File: config.mk
export PLATFORM = asap7
export DESIGN_NAME = lsu_axil_wide
export DESIGN_NICKNAME = d
export VERILOG_FILES = /design/src/rtl/lsu_axil_wide.sv
export SDC_FILE = /design/constraint.sdc
export NUM_CORES = 1
export LEC_CHECK = 0
export BUFFER_PORTS_ARGS = -buffer_cell BUFx2_ASAP7_75t_R
export CAP_MARGIN = 20
export CORE_AREA = 1 1 18.2 18.4
export CORNER = TC
export CTS_CLUSTER_DIAMETER = 15
export CTS_CLUSTER_SIZE = 20
export DETAILED_ROUTE_END_ITERATION = 10
export DIE_AREA = 0 0 19.2 19.4
export PLACE_DENSITY = 0.77
export SETUP_SLACK_MARGIN = 50.0
export SKIP_LAST_GASP = 1
export SLEW_MARGIN = 20
export SYNTH_ARGS = -nofsm -noshare
export SYNTH_HDL_FRONTEND = slang
export SYNTH_SLANG_ARGS = --single-unit
File: constraint.sdc
# times in ps, capacitances in fF
create_clock -name clk -period 688 [get_ports clk]
set_input_delay 34.4 -clock clk [delete_from_list [all_inputs] [get_ports clk]]
set_output_delay 34.4 -clock clk [all_outputs]
set_load 1 [all_outputs]
File: src/rtl/lsu_axil_wide.sv
// AXI-Lite load/store unit (DATA_W 32 or 64) with byte-lane alignment and fault reporting.
// Define LSU_MISALIGN_TRAP_EN to fault misaligned accesses instead of issuing them on the bus.
module lsu_axil_wide #(
  parameter int DATA_W = 32,
  parameter int ADDR_W = 32
) (
  input  logic                clk,
  input  logic                reset,
  input  logic                lsu_valid,
  output logic                lsu_ready,
  input  logic [ADDR_W-1:0]   lsu_addr,
  input  logic [DATA_W-1:0]   lsu_data,
  input  logic [1:0]          lsu_mode,
  input  logic [2:0]          lsu_op,
  input  logic [ADDR_W-1:0]   Next_pc,
  input  logic [4:0]          Rw,
  input  logic [DATA_W-1:0]   result,
  input  logic                regwr,
  output logic [ADDR_W-1:0]   Next_pc_out,
  output logic [4:0]          Rw_out,
  output logic [DATA_W-1:0]   result_out,
  output logic                regwr_out,
  output logic                fault_out,
  output logic [1:0]          fault_cause_out,
  output logic                wbu_valid,
  input  logic                wbu_ready,
  output logic [ADDR_W-1:0]   m_araddr,
  output logic                m_arvalid,
  input  logic                m_arready,
  input  logic [DATA_W-1:0]   m_rdata,
  input  logic [1:0]          m_rresp,
  input  logic                m_rvalid,
  output logic                m_rready,
  output logic [ADDR_W-1:0]   m_awaddr,
  output logic                m_awvalid,
  input  logic                m_awready,
  output logic [DATA_W-1:0]   m_wdata,
  output logic [DATA_W/8-1:0] m_wstrb,
  output logic                m_wvalid,
  input  logic                m_wready,
  input  logic [1:0]          m_bresp,
  input  logic                m_bvalid,
  output logic                m_bready
);
  localparam int STRB_W = DATA_W / 8;
  localparam int OFF_W  = $clog2(STRB_W);
`ifdef LSU_MISALIGN_TRAP_EN
  localparam bit TRAP_EN = 1'b1;
`else
  localparam bit TRAP_EN = 1'b0;
`endif

  typedef enum logic [2:0] {ACCEPT, AR, R, AWW, B, WB} state_t;

  state_t             state;
  logic [ADDR_W-1:0]  addr_r;
  logic [2:0]         op_r;
  logic [DATA_W-1:0]  result_r;
  logic               regwr_r;
  logic               aw_done;
  logic               w_done;
  logic [OFF_W-1:0]   req_off;
  logic               req_mis;
  logic               aw_hs;
  logic               w_hs;

  // Access size in bytes; d and wu collapse to a 4-byte word on a 32-bit bus.
  function automatic logic [3:0] size_of(input logic [2:0] op);
    case (op)
      3'b000, 3'b100: size_of = 4'd1;
      3'b001, 3'b101: size_of = 4'd2;
      3'b011:         size_of = (DATA_W == 64) ? 4'd8 : 4'd4;
      default:        size_of = 4'd4;
    endcase
  endfunction

  function automatic logic [STRB_W-1:0] lane_strb(input logic [2:0] op, input logic [OFF_W-1:0] off);
    logic [15:0] m;
    m = (16'd1 << size_of(op)) - 16'd1;
    m = m << off;
    lane_strb = m[STRB_W-1:0];
  endfunction

  function automatic logic misaligned(input logic [2:0] op, input logic [OFF_W-1:0] off);
    misaligned = (4'(off) & (size_of(op) - 4'd1)) != 4'd0;
  endfunction

  function automatic logic [DATA_W-1:0] load_ext(input logic [DATA_W-1:0] rdata,
                                                 input logic [2:0] op,
                                                 input logic [OFF_W-1:0] off);
    logic [DATA_W-1:0] rsh;
    logic signed [7:0]  sb;
    logic signed [15:0] sh;
    logic signed [31:0] sw;
    rsh = rdata >> {off, 3'b000};
    sb  = rsh[7:0];
    sh  = rsh[15:0];
    sw  = rsh[31:0];
    case (op)
      3'b000:  load_ext = DATA_W'(sb);
      3'b001:  load_ext = DATA_W'(sh);
      3'b010:  load_ext = DATA_W'(sw);
      3'b100:  load_ext = DATA_W'(rsh[7:0]);
      3'b101:  load_ext = DATA_W'(rsh[15:0]);
      3'b110:  load_ext = (DATA_W == 64) ? DATA_W'(rsh[31:0]) : DATA_W'(sw);
      default: load_ext = rsh;
    endcase
  endfunction

  function automatic logic [DATA_W-1:0] addr_ext(input logic [ADDR_W-1:0] a);
    addr_ext = DATA_W'(a);
  endfunction

  assign req_off = lsu_addr[OFF_W-1:0];
  assign req_mis = misaligned(lsu_op, req_off);
  assign aw_hs   = m_awvalid && m_awready;
  assign w_hs    = m_wvalid && m_wready;

  always_ff @(posedge clk) begin
    if (reset) begin
      state           <= ACCEPT;
      lsu_ready       <= 1'b1;
      m_arvalid       <= 1'b0;
      m_rready        <= 1'b0;
      m_awvalid       <= 1'b0;
      m_wvalid        <= 1'b0;
      m_bready        <= 1'b0;
      wbu_valid       <= 1'b0;
      aw_done         <= 1'b0;
      w_done          <= 1'b0;
      addr_r          <= '0;
      op_r            <= '0;
      result_r        <= '0;
      regwr_r         <= 1'b0;
      m_araddr        <= '0;
      m_awaddr        <= '0;
      m_wdata         <= '0;
      m_wstrb         <= '0;
      Next_pc_out     <= '0;
      Rw_out          <= '0;
      result_out      <= '0;
      regwr_out       <= 1'b0;
      fault_out       <= 1'b0;
      fault_cause_out <= 2'b00;
    end else begin
      case (state)
        ACCEPT: if (lsu_valid) begin
          lsu_ready   <= 1'b0;
          addr_r      <= lsu_addr;
          op_r        <= lsu_op;
          result_r    <= result;
          regwr_r     <= regwr;
          m_araddr    <= lsu_addr;
          m_awaddr    <= lsu_addr;
          m_wdata     <= lsu_data << {req_off, 3'b000};
          m_wstrb     <= lane_strb(lsu_op, req_off);
          Next_pc_out <= Next_pc;
          Rw_out      <= Rw;
          if (lsu_mode[0] && TRAP_EN && req_mis) begin
            // mode[1] distinguishes store (11) from load (01) in the cause code
            state           <= WB;
            wbu_valid       <= 1'b1;
            fault_out       <= 1'b1;
            fault_cause_out <= {1'b1, lsu_mode[1]};
            regwr_out       <= 1'b0;
            result_out      <= addr_ext(lsu_addr);
          end else if (lsu_mode == 2'b01) begin
            state     <= AR;
            m_arvalid <= 1'b1;
          end else if (lsu_mode == 2'b11) begin
            state     <= AWW;
            m_awvalid <= 1'b1;
            m_wvalid  <= 1'b1;
            aw_done   <= 1'b0;
            w_done    <= 1'b0;
          end else begin
            state           <= WB;
            wbu_valid       <= 1'b1;
            fault_out       <= 1'b0;
            fault_cause_out <= 2'b00;
            regwr_out       <= regwr;
            result_out      <= result;
          end
        end
        AR: if (m_arready) begin
          m_arvalid <= 1'b0;
          m_rready  <= 1'b1;
          state     <= R;
        end
        R: if (m_rvalid) begin
          m_rready        <= 1'b0;
          wbu_valid       <= 1'b1;
          state           <= WB;
          fault_cause_out <= 2'b00;
          if (m_rresp != 2'b00) begin
            fault_out  <= 1'b1;
            regwr_out  <= 1'b0;
            result_out <= addr_ext(addr_r);
          end else begin
            fault_out  <= 1'b0;
            regwr_out  <= regwr_r;
            result_out <= load_ext(m_rdata, op_r, addr_r[OFF_W-1:0]);
          end
        end
        AWW: begin
          // Address and data channels complete independently, possibly in the same cycle.
          if (aw_hs) begin
            m_awvalid <= 1'b0;
            aw_done   <= 1'b1;
          end
          if (w_hs) begin
            m_wvalid <= 1'b0;
            w_done   <= 1'b1;
          end
          if ((aw_done || aw_hs) && (w_done || w_hs)) begin
            m_bready <= 1'b1;
            state    <= B;
          end
        end
        B: if (m_bvalid) begin
          m_bready  <= 1'b0;
          wbu_valid <= 1'b1;
          state     <= WB;
          if (m_bresp != 2'b00) begin
            fault_out       <= 1'b1;
            fault_cause_out <= 2'b01;
            regwr_out       <= 1'b0;
            result_out      <= addr_ext(addr_r);
          end else begin
            fault_out       <= 1'b0;
            fault_cause_out <= 2'b00;
            regwr_out       <= regwr_r;
            result_out      <= result_r;
          end
        end
        WB: if (wbu_ready) begin
          wbu_valid <= 1'b0;
          lsu_ready <= 1'b1;
          state     <= ACCEPT;
        end
        default: begin
          state     <= ACCEPT;
          lsu_ready <= 1'b1;
        end
      endcase
    end
  end
endmodule
==> flow_summary.ini, run 1 <==
[synth]
synth_cell_types = 32
yosysTopAreaCellShare = 0.3762
syn_avg_cell_area_um2 = 0.1219
syn_inst = 1195
yosys-top-cells-area = DFFHQNx1 (38%), OA211x2 (13%), INVx1 (6.3%)
synth_fp_nets = 1379
yosysWarnings = 1
synth_ff_type = DFFHQNx1
synth-seq-area-share = 0.3762
async_reset_ff_frac = 0
synth-seq-cells = 188
yosysTopAreaCell = DFFHQNx1
syn-cell-area_um2 = 145.7

[cts]
cts_resized = 0
cts_buffers = 17
path_clk_slew_ps = 18
clk_latency_ps = 86
holdBufCountCts = 148
postCtsSetupRepairBufs = 0
cts_max_level = 4
clockRootBuffer = BUFx4
cts.sinks = 188
cts.path.max_buffers = 2
cts_tree = built

[finish]
synthToLayoutAreaGrowth_pct = 27.04
n_fill_cell = 1492
final_common_cell = BUFx2
drive_gt1_frac = 0.5748
seqCellArea_um2 = 54.82
multi_input_area_um2 = 72.11
nets = 1801
layout_common_cells = BUFx2 (522), INVx1 (208), DFFHQNx1 (188)
final_cells = 1758
antenna_cells = 0

[worst_setup_path]
cp-start-kind = register
r2r_start = addr_r[1]$_SDFFE_PP0P_
slowest_stage = DFFHQNx1
crit_chain = INVx2 > OR3x1 > OA211x2 > OR4x2 > AO21x1 > AOI221x1
cp.required_ps = 753
cp-startpoint = addr_r[1]$_SDFFE_PP0P_
slowest_delay_ps = 145
end_kind = register
path_class = register to register
arrival_ps = 519
cp_max_fo = 30

[power_and_ir_drop]
combPwrFrac = 0.457
p_leak_uw = 0.1633
clkPwrFrac = 0.177
p_sw_uw = 571.2
pwr-share-seq = 0.366
p_per_area_nw_per_um2 = 8827
power_switching_share = 0.3496
ir_drop_mv = 2.619
internal_power_uw = 1063

[timing]
final.min_clock_period_ps = 453.3
worst_pin_slew_ps = 223.8
maxSlewHeadroom = 0.3006
skew_ps = 5.917
period_share = 0.6588
rsz0062_at_grt = false
finalSetupTns_ps = 0
fmax_mhz = 2206
finalHoldViolations = 0
slew_violations = 0
setup_viol = 0

[routing]
wl_um = 4025
first_pass_iters = 4
avgViaCountPerCell = 7.229
dr.first_iter.drc_count = 367
drc_errors = 0
drt.antenna.violating_nets = 0
wl_per_cell_um = 2.290
num_vias = 12710

[floorplan]
ios = 364
die_w_um = 19.20
start_util = 0.4911
core_area_um2 = 296.7
dieArea_um2 = 372.5
die_h_um = 19.40
num_rows = 64

[grt]
gr-total-overflow = 0
grt_pass1_wl_um = 6035
grt_max_degree = 150
grt_pass1_vias = 11780
grt_usage = 0.1265

[placement]
io_buffers = 362
hpwl_um = 2809
dp_cells = 1564
place.gp.congestion = 0.5857

[worst_hold_path]
hp-start = m_rdata[30]
hp-class = primary input to register

[status]
status = finished, final reports clean

[flow_run]
cap_violations = 0
-- routing by layer --
metal  part of all wire  wire length (um)  vias to the layer above  GRT usage
M2                 0.35              1404                     6623     0.2745
M7                    0                 0                        -          0
M4                 0.12               494                      256    0.05371
M6                    0                 0                        0          0
M3                 0.46              1865                      961     0.2391
M1                    -                 -                     4868          -
M5                0.065               260                        0    0.05484
-- metrics by stage --
stage / instance area [um^2] / setup WS, ps / utilization / hold slack [ps] / power [uW]
3_5_place_dp: 167.0 / 248.1 / 0.5629 / 58.96 / 1330
2_1_floorplan: 145.7 / 393.4 / - / 50.47 / 1174
6_report: 185.1 / 234.7 / 0.6238 / 4.891 / 1634
3_3_place_gp: 167.0 / 255.5 / 0.5629 / 58.13 / 1326
4_1_cts: 183.9 / 237.4 / 0.6199 / 0.1187 / 1627
5_1_grt: 185.1 / 221.4 / 0.6238 / 0.6702 / 1681
-- flip-flops by register name, indices dropped and copies added, names as in the netlist, 3 cells and up --
name / flops
Next_pc_out: 32
addr_r: 32
m_wdata: 32
result_out: 32
result_r: 32
Rw_out: 5
m_wstrb: 4
op_r: 3
state: 3
-- critical path: cells and delay by family (launching register included) --
kind            cells  cell delay (ps)
flops               1              145
compound gates      3               88
simple gates        2              116
buf+inv             1               78
-- Yosys cell counts (8+ instances only) --
master	n
INVx1	209
DFFHQNx1	188
OA211x2	161
BUFx2	120
NAND2x1	94
OR2x2	83
AO21x1	64
AND2x2	63
OA21x2	30
AOI221x1	29
OR3x1	26
OA222x2	25
AOI21x1	19
NOR2x1	16
AO221x1	15
AND3x1	8
AO22x1	8
-- power by group through the flow --
stage	clock network (uW)	logic (uW)	registers, uW
CTS	291	738	598
finish	289	746	599
global placement	0	717	609
detailed placement	0	720	610
global route	299	779	603
floorplan	0	593	581
-- cells by family (layout without fill, tap and decap cells) --
kind of cell	Yosys count	in the layout	synth area share
XOR/XNOR	1	1	0.001101
AND/OR/NAND/NOR	303	303	0.1838
AO/OA/AOI/OAI	364	364	0.3100
buffers and inverters	338	773	0.1286
flip-flops	188	188	0.3762
other	1	1	0.0003002
-- final cells by class --
| cell class | instances | area share |
|---|---|---|
| repair buffers | 530 | 0.2106 |
| flip-flops and latches | 188 | 0.2962 |
| well taps | 128 | 0.02016 |
| tie cells | 1 | 0.0002363 |
| clock inverters | 7 | 0.004962 |
| inverters | 211 | 0.05017 |
| clock buffers | 25 | 0.02812 |
| multi-input cells | 668 | 0.3896 |
-- worst paths after layout --
path	cells after the start	slack (ps)	to
worst max-delay path	6	235	result_out[26]$_SDFFE_PP0P_
worst min-delay path	4	5	result_out[30]$_SDFFE_PP0P_
worst max register to register	6	235	result_out[26]$_SDFFE_PP0P_
worst min register to register	1	59	result_out[7]$_SDFFE_PP0P_
No activity file was read; power rests on OpenSTA's default activity.
==> run 2: changes to the inputs <==
Settings changed: ABC_AREA set to 1, CORE_AREA 1 1 18.2 18.4 to 1 1 19.3 19.5, DIE_AREA 0 0 19.2 19.4 to 0 0 20.3 20.5, PLACE_DENSITY 0.77 to 0.76.
Clock period 688 ps to 470 ps, I/O delays scaled along.
==> flow_summary.ini, run 2 <==
[status]
status = finished, final reports clean

[cts]
cts_tree = built
holdBufCountCts = 340
clockRootBuffer = BUFx4
cts_buffers = 17
postCtsSetupRepairBufs = 0
path_clk_slew_ps = 18
cts.sinks = 188
cts_max_level = 4
clk_latency_ps = 88
cts.path.max_buffers = 2
cts_resized = 0

[floorplan]
die_h_um = 20.50
start_util = 0.4898
core_area_um2 = 335.1
dieArea_um2 = 416.2
num_rows = 68
die_w_um = 20.30
ios = 364

[finish]
n_fill_cell = 1729
final_common_cell = BUFx2
drive_gt1_frac = 0.5139
nets = 2181
antenna_cells = 0
synthToLayoutAreaGrowth_pct = 32.30
layout_common_cells = BUFx2 (706), OA21x2 (216), INVx1 (214)
final_area_um2 = 217.2
final_util = 0.6480
final_cells = 2146

[timing]
slew_violations = 0
setup_viol = 0
rsz0062_at_grt = false
maxSlewHeadroom = 0.3446
hold_slack_ps = 4.971
worst_pin_slew_ps = 209.7
period_share = 0.8079
finalHoldViolations = 0
fmax_mhz = 2634
skew_ps = 6.555
final.min_clock_period_ps = 379.7
finalSetupTns_ps = 0

[placement]
place.gp.congestion = 0.5819
io_buffers = 362
hpwl_um = 2987
placed_area_um2 = 186.5
dp_cells = 1773

[power_and_ir_drop]
combPwrFrac = 0.507
power_switching_share = 0.3910
p_sw_uw = 984.8
p_per_area_nw_per_um2 = 11600
ir_drop_mv = 5.038
internal_power_uw = 1534
pwr-share-seq = 0.326
p_leak_uw = 0.1880
clkPwrFrac = 0.167

[grt]
grt_pass1_wl_um = 6688
grt_pass1_vias = 13740
gr-total-overflow = 0
grt_max_degree = 145
grt_usage = 0.1248

[worst_setup_path]
end_kind = register
cp-start-kind = register
r2r-end = result_out[0]$_SDFFE_PP0P_
reg2reg_slack_ps = 90
cp.required_ps = 542
arrival_ps = 452
path_class = register to register
r2r_start = state[2]$_SDFFE_PP0P_
cp_max_fo = 18
rr_worst_depth = 8

[worst_hold_path]
hp-class = primary input to register
min_path_cells = 5
hp-start = m_rdata[25]
whs_endpoint = result_out[25]$_SDFFE_PP0P_

[routing]
num_vias = 14470
dr.first_iter.drc_count = 203
wl_um = 4318
first_pass_iters = 4
m2Wirelength_um = 1520
wl_m4_um = 575
route.m3.wl_um = 2046
drc_errors = 0
wl_per_cell_um = 2.012
avgViaCountPerCell = 6.743
drt.antenna.violating_nets = 0

[synth]
yosysTopAreaCellShare = 0.3340
syn_avg_cell_area_um2 = 0.1187
yosysWarnings = 1
syn-cell-area_um2 = 164.1
syn_inst = 1383
synth_ff_type = DFFHQNx1
yosysTopAreaCell = DFFHQNx1
async_reset_ff_frac = 0
synth-seq-cells = 188
synthTopCellsByCount = INVx1 (216), OA21x2 (216), DFFHQNx1 (188)
synth-seq-area-share = 0.3340
synth_fp_nets = 1567
yosys-top-cells-area = DFFHQNx1 (33%), OA21x2 (13%), OAI21x1 (7.7%)
synth_cell_types = 32

[flow_run]
cap_violations = 0
==> run 2: how the worst max path moves through the flow <==
stage	startpoint	end	slack, ps	depth (start not counted)
2_1_floorplan	state[2]$_SDFFE_PP0P_	result_out[13]$_SDFFE_PP0P_	183	10
3_3_place_gp	state[2]$_SDFFE_PP0P_	result_out[0]$_SDFFE_PP0P_	99	8
3_5_place_dp	state[2]$_SDFFE_PP0P_	result_out[0]$_SDFFE_PP0P_	90	8
4_1_cts	state[2]$_SDFFE_PP0P_	m_wdata[31]$_SDFFE_PP0P_	88	8
5_1_grt	state[2]$_SDFFE_PP0P_	m_wdata[5]$_SDFFE_PP0P_	75	8
6_report	state[2]$_SDFFE_PP0P_	result_out[0]$_SDFFE_PP0P_	90	8
==> run 2: layout make-up <==
cell class	count	area [um^2]	share of cell area
multi-input combinational	846	89.43	0.4118
tap	136	3.966	0.01826
timing repair buffer	721	53.11	0.2446
clock buffer	26	5.336	0.02457
tie	1	0.04374	0.0002014
sequential	188	54.84	0.2525
inverter	222	9.944	0.04579
clock inverter	6	0.4811	0.002216
==> run 2: per-stage QoR <==
step                      worst slack (ps)  total power, uW
after floorplan                      183.1             1828
after global placement               98.51             2036
after detailed placement             90.25             2046
after CTS                            88.41             2520
after global routing                 74.74             2602
final                                90.28             2519
==> run 2: metal layers <==
layer  track usage  vias up  share of wire
M7               0        -              0
M6               0        0              0
M5         0.03527        0          0.041
M4         0.05203      202           0.13
M3          0.2508     1011           0.47
M2          0.2706     7583           0.35
M1               -     5674              -
==> run 2: logic make-up (layout without fill, tap and decap cells) <==
| group | after synthesis | in the layout | share of synthesized area |
|---|---|---|---|
| other cells | 1 | 1 | 0.0002665 |
| compound gates | 524 | 524 | 0.3466 |
| flops | 188 | 188 | 0.3340 |
| buf+inv | 348 | 975 | 0.1209 |
| simple gates | 322 | 322 | 0.1983 |
==> run 2: power by group through the flow <==
stage / sequential [uW] / combinational [uW] / clock [uW]
6_report: 820 / 1280 / 420
3_3_place_gp: 837 / 1200 / 0
2_1_floorplan: 818 / 1010 / 0
3_5_place_dp: 839 / 1210 / 0
4_1_cts: 821 / 1280 / 424
5_1_grt: 827 / 1340 / 436
==> run 2: critical path, cell delays in order, from the launching register on <==
cell,delay [ps]
DFFHQNx1,104
INVx4,33
NOR2x2,25
NAND2x2,22
NOR2x2,53
INVx1,61
AOI21x1,27
NOR3x1,22
AOI21x1,14
==> run 3: changes to the inputs <==
Settings changed: ABC_AREA 1 to 0, CORE_AREA 1 1 19.3 19.5 to 1 1 18.2 18.4, DIE_AREA 0 0 20.3 20.5 to 0 0 19.2 19.4, PLACE_DENSITY 0.76 to 0.77.
Clock period 470 ps to 375 ps, I/O delays scaled along.
==> flow_summary.ini, run 3 (synthesis gave the netlist of run 1 again) <==
[worst_setup_path]
cp-start-kind = register
arrival_ps = 398
cp.required_ps = 446
end_kind = register
path_class = register to register
cp_max_fo = 73
reg2reg_slack_ps = 48

[routing]
first_pass_iters = 4
drt.antenna.violating_nets = 0
wl_um = 4331
avgViaCountPerCell = 7.196
wl_per_cell_um = 2.277
drc_errors = 0
dr.first_iter.drc_count = 466
num_vias = 13690

[timing]
setup_viol = 0
worst_pin_slew_ps = 183.9
rsz0062_at_grt = true
slew_violations = 0
fmax_mhz = 3054
maxSlewHeadroom = 0.4254
finalHoldViolations = 0
period_share = 0.8732
skew_ps = 5.689
finalSetupTns_ps = 0
final.min_clock_period_ps = 327.4

[cts]
clk_latency_ps = 87
cts.sinks = 188
clockRootBuffer = BUFx4
path_clk_slew_ps = 18
cts_buffers = 17
cts.path.max_buffers = 2
cts_max_level = 4
cts_tree = built

[finish]
drive_gt1_frac = 0.6110
seqCellArea_um2 = 54.82
synthToLayoutAreaGrowth_pct = 35.49
final_area_um2 = 197.4
antenna_cells = 0
final_util = 0.6653
layout_common_cells = BUFx2 (649), INVx1 (207), DFFHQNx1 (188)
multi_input_area_um2 = 72.56
final_cells = 1902
n_fill_cell = 1414
final_common_cell = BUFx2
nets = 1945

[status]
status = finished, final reports clean

[placement]
hpwl_um = 2900
place.gp.congestion = 0.6000
dp_cells = 1580
io_buffers = 362
placed_area_um2 = 168.9

[grt]
grt_pass1_wl_um = 6455
grt_usage = 0.1350
grt_max_degree = 79
use_m4 = 0.04948
grt_pass1_vias = 12650
gr-total-overflow = 0
grtUsagem3 = 0.2751
use_m2 = 0.2830
grt_most_used_layer = M2

[power_and_ir_drop]
total_power_uw = 3129
p_leak_uw = 0.1773
p_per_area_nw_per_um2 = 15850
ir_drop_mv = 6.008

[floorplan]
die_w_um = 19.20
start_util = 0.4911
core_area_um2 = 296.7
num_rows = 64
ios = 364
dieArea_um2 = 372.5
die_h_um = 19.40

[worst_hold_path]
hp-class = primary input to register

[flow_run]
cap_violations = 0
[run 3: cell types whose count changed in the layout (fill, tap and decap cells not counted), sizes merged, moves of 43 or more]
cell	before	now
AND2	22	65
AOI21	95	19
BUF	747	695
NOR2	102	16
OA21	216	31
OA211	11	161
OAI21	108	1
OR2	11	83
[run 3: layer usage]
metal / vias up / part of all wire / wire length, um
M7: - / 0.00069 / 3
M6: 2 / 0 / 0
M5: 2 / 0.058 / 250
M4: 286 / 0.13 / 567
M3: 1158 / 0.49 / 2115
M2: 7080 / 0.32 / 1394
M1: 5159 / - / -
[run 3: path summary, 6_finish.rpt]
path                                    from                           to  cells past startpoint
setup / recovery       state[0]$_SDFFE_PP0P_     m_wdata[29]$_SDFFE_PP0P_                      6
hold / removal                   m_rdata[31]  result_out[31]$_SDFFE_PP0P_                      5
setup reg to reg       state[0]$_SDFFE_PP0P_     m_wdata[29]$_SDFFE_PP0P_                      6
hold reg to reg   result_out[7]$_SDFFE_PP0P_   result_out[7]$_SDFFE_PP0P_                      1
[run 3: per-stage QoR]
step	setup slack [ps]	hold slack [ps]
final	47.55	4.136
after global routing	43.55	1.009
after CTS	49.66	0.001353
after detailed placement	40.10	52.62
after global placement	45.34	52.06
after floorplan	80.42	34.82
[run 3: area by class of cell]
cell class	instances	area share
clock buffer	23	0.02732
multi-input combinational	670	0.3676
tie	1	0.0002215
timing repair buffer	672	0.2532
sequential	188	0.2777
tap	128	0.01891
clock inverter	9	0.008050
inverter	211	0.04712
[run 3: power breakdown]
part           total (uW)  internal [uW]  switching, uW
clock                 566            322            244
sequential           1070            950            123
combinational        1490            763            727
total                3130           2030           1090
[run 3: repair_timing]
item,in CTS,in global routing
gates cloned,0,2
hold buffers,275,11
setup endpoints to repair,32,91
pin swaps,0,6
setup buffers,0,2
resized for setup,4,6
hold endpoints to repair,168,11
[run 3: worst max-delay path, stage by stage (launching register included)]
cell,delay [ps]
DFFHQNx1,67
BUFx3,37
AND3x1,25
AND2x4,31
BUFx24,34
NAND2x1,37
OA211x2,32
